File: config.mk
export PLATFORM = ihp-sg13g2
export DESIGN_NAME = fetch_queue_flat
export DESIGN_NICKNAME = d
export VERILOG_FILES = /design/src/rtl/fetch_queue_if.sv /design/src/rtl/fetch_queue.sv /design/src/flat_wrapper.sv
export SDC_FILE = /design/constraint.sdc
export NUM_CORES = 1
export LEC_CHECK = 0
export BUFFER_PORTS_ARGS = -buffer_cell sg13g2_buf_2
export CORE_ASPECT_RATIO = 1.75
export CORE_MARGIN = 20
export CORE_UTILIZATION = 52
export DETAILED_ROUTE_END_ITERATION = 10
export PLACE_DENSITY_LB_ADDON = 0.2
export SYNTH_ARGS = -nofsm -noshare
export SYNTH_HDL_FRONTEND = slang
export SYNTH_SLANG_ARGS = --single-unit
File: constraint.sdc
create_clock -name clk -period 1.5 [get_ports clk]
set_input_delay 0.15 -clock clk [delete_from_list [all_inputs] [get_ports clk]]
set_output_delay 0.15 -clock clk [all_outputs]
set_load 0.02 [all_outputs]
File: src/rtl/fetch_queue_if.sv
// Fetch-to-decode handshake bundle for fetch_queue.
// slave is the queue side, master is the fetch/decode/execute side.
interface fetch_queue_if #(
    parameter int ADDRESS_WIDTH = 32,
    parameter int DATA_WIDTH    = 32,
    parameter int DEPTH         = 4
);
    localparam int CW = $clog2(DEPTH + 1);

    logic                     flush;
    logic                     in_valid;
    logic                     in_ready;
    logic [DATA_WIDTH-1:0]    in_instr;
    logic [ADDRESS_WIDTH-1:0] in_pc;
    logic                     out_valid;
    logic                     out_ready;
    logic [DATA_WIDTH-1:0]    out_instr;
    logic [ADDRESS_WIDTH-1:0] out_pc;
    logic [ADDRESS_WIDTH-1:0] out_pcplus4;
    logic [CW-1:0]            count;

    modport master (
        output flush, in_valid, in_instr, in_pc, out_ready,
        input  in_ready, out_valid, out_instr, out_pc,
        input  out_pcplus4, count
    );

    modport slave (
        input  flush, in_valid, in_instr, in_pc, out_ready,
        output in_ready, out_valid, out_instr, out_pc,
        output out_pcplus4, count
    );
endinterface

File: src/rtl/fetch_queue.sv
// Circular {instr, pc} buffer between fetch and decode; NOP when empty.
// Define FETCH_QUEUE_BYPASS_EN for a zero-latency path through an empty queue.
module fetch_queue #(
    parameter int ADDRESS_WIDTH = 32,
    parameter int DATA_WIDTH    = 32,
    parameter int DEPTH         = 4
) (
    input logic           clk,
    input logic           rst,
    fetch_queue_if.slave  bus
);
    localparam int PW = $clog2(DEPTH);
    localparam int CW = $clog2(DEPTH + 1);
    localparam logic [CW-1:0] FULL = CW'(DEPTH);
    localparam logic [DATA_WIDTH-1:0] NOP = DATA_WIDTH'(32'h0000_0013);

    typedef struct packed {
        logic [DATA_WIDTH-1:0]    instr;
        logic [ADDRESS_WIDTH-1:0] pc;
    } entry_t;

    entry_t            mem [DEPTH];
    entry_t            head;
    logic [PW-1:0]     rdPtr;
    logic [PW-1:0]     wrPtr;
    logic [CW-1:0]     cnt;
    logic              empty;
    logic              full;
    logic              bypass;
    logic              push;
    logic              pop;

    always_comb begin
        empty  = (cnt == '0);
        full   = (cnt == FULL);
        head   = mem[rdPtr];
        bypass = 1'b0;
`ifdef FETCH_QUEUE_BYPASS_EN
        bypass = empty && bus.in_valid && !bus.flush;
`endif
        // A bypassed instruction taken by decode never enters storage
        push = bus.in_valid && !full && !bus.flush
               && !(bypass && bus.out_ready);
        pop  = !empty && bus.out_ready && !bus.flush;
    end

    assign bus.in_ready  = !full;
    assign bus.out_valid = !empty || bypass;
    assign bus.count     = cnt;

    always_comb begin
        bus.out_instr   = NOP;
        bus.out_pc      = '0;
        bus.out_pcplus4 = '0;
        unique case (1'b1)
            !empty: begin
                bus.out_instr   = head.instr;
                bus.out_pc      = head.pc;
                bus.out_pcplus4 = head.pc + ADDRESS_WIDTH'(4);
            end
            bypass: begin
                bus.out_instr   = bus.in_instr;
                bus.out_pc      = bus.in_pc;
                bus.out_pcplus4 = bus.in_pc + ADDRESS_WIDTH'(4);
            end
            default: ;
        endcase
    end

    always_ff @(posedge clk or posedge rst) begin
        if (rst) begin
            rdPtr <= '0;
            wrPtr <= '0;
            cnt   <= '0;
        end else if (bus.flush) begin
            rdPtr <= '0;
            wrPtr <= '0;
            cnt   <= '0;
        end else begin
            if (push) wrPtr <= wrPtr + PW'(1);
            if (pop)  rdPtr <= rdPtr + PW'(1);
            unique case (1'b1)
                push && !pop: cnt <= cnt + CW'(1);
                pop && !push: cnt <= cnt - CW'(1);
                default: ;
            endcase
        end
    end

    always_ff @(posedge clk) begin
        if (push) mem[wrPtr] <= '{instr: bus.in_instr, pc: bus.in_pc};
    end

    always_ff @(posedge clk) begin
        if (!rst) begin
            assert (cnt <= FULL);
            assert (!(pop && empty));
            assert (!(push && !pop && full));
        end
    end
endmodule

File: src/flat_wrapper.sv
// flat-port wrapper written by rule: the top's interface ports become plain ports
module fetch_queue_flat 
#(
    parameter int ADDRESS_WIDTH = 32,
    parameter int DATA_WIDTH    = 32,
    parameter int DEPTH         = 4
)
  (clk, rst, bus_flush, bus_in_valid, bus_in_instr, bus_in_pc, bus_out_ready, bus_in_ready, bus_out_valid, bus_out_instr, bus_out_pc, bus_out_pcplus4, bus_count);
  fetch_queue_if #(.ADDRESS_WIDTH(ADDRESS_WIDTH), .DATA_WIDTH(DATA_WIDTH), .DEPTH(DEPTH)) bus_i ();
  input logic clk;
  input logic rst;
  input wire logic [$bits(bus_i.flush)-1:0] bus_flush;
  input wire logic [$bits(bus_i.in_valid)-1:0] bus_in_valid;
  input wire logic [$bits(bus_i.in_instr)-1:0] bus_in_instr;
  input wire logic [$bits(bus_i.in_pc)-1:0] bus_in_pc;
  input wire logic [$bits(bus_i.out_ready)-1:0] bus_out_ready;
  output wire logic [$bits(bus_i.in_ready)-1:0] bus_in_ready;
  output wire logic [$bits(bus_i.out_valid)-1:0] bus_out_valid;
  output wire logic [$bits(bus_i.out_instr)-1:0] bus_out_instr;
  output wire logic [$bits(bus_i.out_pc)-1:0] bus_out_pc;
  output wire logic [$bits(bus_i.out_pcplus4)-1:0] bus_out_pcplus4;
  output wire logic [$bits(bus_i.count)-1:0] bus_count;
  assign bus_i.flush = bus_flush;
  assign bus_i.in_valid = bus_in_valid;
  assign bus_i.in_instr = bus_in_instr;
  assign bus_i.in_pc = bus_in_pc;
  assign bus_i.out_ready = bus_out_ready;
  assign bus_in_ready = bus_i.in_ready;
  assign bus_out_valid = bus_i.out_valid;
  assign bus_out_instr = bus_i.out_instr;
  assign bus_out_pc = bus_i.out_pc;
  assign bus_out_pcplus4 = bus_i.out_pcplus4;
  assign bus_count = bus_i.count;
  fetch_queue #(.ADDRESS_WIDTH(ADDRESS_WIDTH), .DATA_WIDTH(DATA_WIDTH), .DEPTH(DEPTH)) u_core (.clk(clk), .rst(rst), .bus(bus_i));
endmodule
# Yosys cells after proc, flatten, opt, wreduce, memory -nomap -nowiden
# Memories as Yosys holds them, arrays and structs flattened.
# Index checks and enable logic that the tools add are counted.
[totals]
regBits = 7
ramBits = 256
inputBits = 69
output_inout_bits = 101
n_memories = 1
[memory_table]
columns = ["memory", "words", "width", "rd", "rd_ports_with_merged_regs", "wr", "line_no", "rtl"]
rows = [
  ["u_core.mem", 4, 64, 1, 0, 1, "fetch_queue.sv:22", "entry_t mem [DEPTH];"],
]
[op_classes]
n_addsub = 5
eq_ne = 1
n_mux = 11
n_reduce_logical = 15
[ops]
columns = ["operator", "count"]
rows = [
  ["2-to-1 mux 32 bit", 3],
  ["adder 32 x 3 -> 32 bit (second input constant)", 1],
  ["2-to-1 mux 2 bit", 4],
  ["logical AND 1 bit", 6],
  ["case mux 3 bit (2 select lines)", 1],
  ["zero test 1 bit", 5],
  ["adder 2 x 1 -> 2 bit (second input constant)", 2],
  ["nonzero test 2 bit", 2],
  ["adder 3 x 1 -> 3 bit (second input constant)", 1],
  ["equality test 3 bit (second input constant)", 1],
  ["zero test 3 bit", 1],
  ["2-to-1 mux 3 bit", 1],
  ["nonzero test 3 bit", 1],
  ["subtractor 3 x 1 -> 3 bit (second input constant)", 1],
  ["2-to-1 mux 1 bit", 2],
]

# Depth between registers and ports, before layout
[depth]
depth_word = 8
mapped_depth = 9

# Worst setup path before layout
# OpenSTA, ideal clock, no wires.
[synth_path]
path_kind = "reg2out"
from = "register u_core.rdPtr[0]"
to = "output bus_out_pcplus4[0]"
arrival_ps = 1537
required_ps = 1350
setup_slack_ps = -187
path_stages_with_launch = 9
n_path_buf = 6
path_cell_list = "dfrbpq_1 buf_16 buf_8 buf_8 buf_2 buf_1 mux4_1 and2_1 buf_1"
[synth_via]
elab_chain_cells = 3
[synth_lines]
columns = ["item", "line_no", "rtl"]
rows = [
  ["start, declared", "fetch_queue.sv:24", "logic [PW-1:0] rdPtr;"],
  ["start signal, assigned", "fetch_queue.sv:81", "if (pop) rdPtr <= rdPtr + PW'(1);"],
  ["memory (4 x 64 bit)", "n/a", ""],
  ["adder 32 x 3 -> 32 bit", "fetch_queue.sv:59", "bus.out_pcplus4 = head.pc + ADDRESS_WIDTH'(4);"],
  ["2-to-1 mux 32 bit", "fetch_queue.sv:55", "unique case (1'b1)"],
  ["end, declared", "flat_wrapper.sv:21", "output wire logic [$bits(bus_i.out_pcplus4)-1:0] bus_out_pcplus4;"],
]
# Every way passes these cells.

# Final worst setup path
[layout_path]
from = "register u_core.rdPtr[0]"
to = "output bus_out_pcplus4[28]"
# The elaborated chain is that of the path after synthesis.

==> results.cfg <==
[status]
status = finished, violations left
failed_checks = setup timing

[synthesis]
synth.top_cells.by_count = 273 x mux2_1, 263 x dfrbpq_1, 64 x and2_1, 64 x mux4_1, 59 x buf_1
syn_inst = 873
synth_warnings = 1
synthFlopType = dfrbpq_1
synthTopCellsByArea = dfrbpq_1 56%, mux2_1 22%, mux4_1 11%
yosysSeqAreaShare_pct = 56.4
syn-mean-instance-area_um2 = 26.2
yosysMostFrequentCell = mux2_1
synth_area_mm2 = 0.0229
ys_ff_latch = 263
yosysUniqueCellTypes = 30
synth_top_area_cell = dfrbpq_1
netlist.area_leader.share_pct = 56.4

[power_and_ir_drop]
finalPower_w = 0.0258
ir_drop_mv = 15.7
p_per_area_mw_per_mm2 = 833
leakagePower_nw = 1040

[worst_setup_path]
criticalPathCategory = flop to output port
crit_path_top_delay_cell = dfrbpq_2
cp_max_fo = 5
critPathBufInv = 5
start_kind = flop
crit_chain = buf_8 > buf_1 > mux4_1 > nand4_1 > nor4_2 > buf_2 > buf_1 > nand4_1 > mux2_1 > buf_2
ff2ff_setup_slack_ns = 0.08
critical-path-top-delay-family = buffers and inverters
max_stage_delay_ns = 0.20
rr_startpoint = u_core.bus.count[0]
arrival_ns = 1.89
r2r_end = u_core.mem[3][1]
end_kind = output port
reg2regPathDepth = 6
cp.required_ns = 1.35

[sta]
setup_viol = 57
fmax_mhz = 489
min_period_over_period_pct = 136
tightestPinTransition_ns = 0.341
drv_fanout = 0
finalWorstSetupSlack_ns = -0.543
drv_slew = 0
final.min_clock_period_ns = 2.04
hold_slack_ns = 0.0533
relSlewSlack_pct = 86.4
rsz0062_at_grt = true
setup_tns_ns = -11.79
timing.final.hold_violations = 0
finalClockSkew_ns = 0.00581

[cts]
cts_tree = done
cts_max_path_buffers = 3
numCtsBuffers = 42
cts_root_buffer = buf_8
clk_latency_ns = 0.31
htreeDepth = 3
clock_sinks = 263
clkTransAtPathRegs_ns = 0.03

[route]
routed_wl_mm = 44.5
wl_per_cell_um = 30.1
drc = 0
drtIter0Drc = 360
ant_nets = 0
first_pass_iters = 4
vias = 8301
vias_per_cell = 5.61

[final_layout]
n_fill_cell = 1749
area_growth_pct = 35.4
diodes = 0
drive_above_1_share_pct = 25.2
nNetsFinal = 1542
stdcell_count = 1479
regArea_mm2 = 0.0129
multi_input_area_mm2 = 0.00942

[floorplan]
taps = 0
die_area_mm2 = 0.0630
die_w_um = 199
start_util_pct = 53.2
io_pins = 170
die_y_um = 317
std_cell_rows = 72
core_mm2 = 0.0430

[worst_hold_path]
hold_path.class = input pin to flop
hold_path.startpoint = bus_in_instr[29]
whs_endpoint = u_core.mem[2][61]
whs_path_depth = 2

[job]
maxCapViolCount = 0

[grt]
grt_max_degree = 9
grt_pass1_wl_mm = 65.9
overflow = 0
grt_pass1_vias = 9029
grtUsageTotal_pct = 9.06
antenna_found_initial = 0

[place]
gp_congestion = 0.545
placed_cells = 1394
port_buffers = 169
post-dp-hpwl_mm = 33.7
==> per-layer routing <==
metal / routed length [µm] / global-route usage [%] / share of wire, %
Metal2: 25500 / 23.5 / 57
Metal3: 18400 / 13.7 / 41
Metal4: 622 / 0 / 1.4
Metal5: 12 / 0 / 0.027
==> flip-flops by register name, indices dropped and copies added (netlist names) <==
name	flops
u_core.bus.count	3
u_core.mem	256
u_core.rdPtr	2
u_core.wrPtr	2
==> power breakdown <==
| group | internal (W) | total, W | switching (W) |
|---|---|---|---|
| registers | 0.0122 | 0.0129 | 0.000731 |
| logic | 0.00380 | 0.00643 | 0.00264 |
| clock network | 0.00430 | 0.00640 | 0.00210 |
| total | 0.0203 | 0.0258 | 0.00547 |
==> what timing repair did <==
| item | 4_1_cts | 5_1_grt |
|---|---|---|
| endpoints found under the hold margin | 2 | 0 |
| setup buffers | 17 | 21 |
| gates resized for setup | 62 | 95 |
| pin swaps | 7 | 17 |
| endpoints found under the setup margin | 155 | 207 |
| hold buffers | 1 | 0 |
==> cells in the final DEF, fill, tap and decap left out, drive strengths merged, types with 8 or more instances in the layout <==
cell,instances
buf,420
mux2,273
dfrbpq,263
tiehi,256
mux4,64
and2,64
nor2,39
nand2,15
nand3,11
nand4,11
nor4,9
xor2,8
xnor2,8
==> final cells by class <==
type	count	area share, %
Clock buffer	49	6.55
Clock inverter	1	0.0176
Inverter	5	0.111
Multi-Input combinational cell	533	30.4
Sequential cell	263	41.7
Tie cell	256	6.00
Timing Repair Buffer	372	15.2
==> kinds of logic (layout without fill, tap and decap cells) <==
group | after synthesis | count (layout) | synth area share, %
compound gates | 9 | 9 | 0.389
xor+xnor | 16 | 16 | 1.02
other cells | 1 | 256 | 0.0317
mux | 337 | 337 | 32.3
simple gates | 171 | 171 | 6.76
buf+inv | 76 | 427 | 3.11
flops | 263 | 263 | 56.4
==> worst max path at each step <==
stage / from / endpoint / slack (ns) / depth (start not counted)
floorplan: u_core.rdPtr[0] / bus_out_pcplus4[29] / -0.11 / 8
global placement: u_core.rdPtr[0] / bus_out_pcplus4[24] / -0.20 / 8
detailed placement: u_core.rdPtr[0] / bus_out_instr[8] / -0.22 / 6
CTS: u_core.rdPtr[0] / bus_out_pcplus4[31] / -0.49 / 10
global route: u_core.rdPtr[0] / bus_out_pcplus4[28] / -0.65 / 10
finish: u_core.rdPtr[0] / bus_out_pcplus4[28] / -0.54 / 10
==> metrics by stage <==
step           instance area (µm²)  setup slack, ns  utilization (%)
2_1_floorplan                24800           -0.106                -
3_3_place_gp                 27500           -0.200             63.9
3_5_place_dp                 27500           -0.221             63.9
4_1_cts                      30000           -0.495             69.7
5_1_grt                      31000           -0.652             72.0
6_report                     31000           -0.543             72.0
Power figures use the tool's default switching activity.
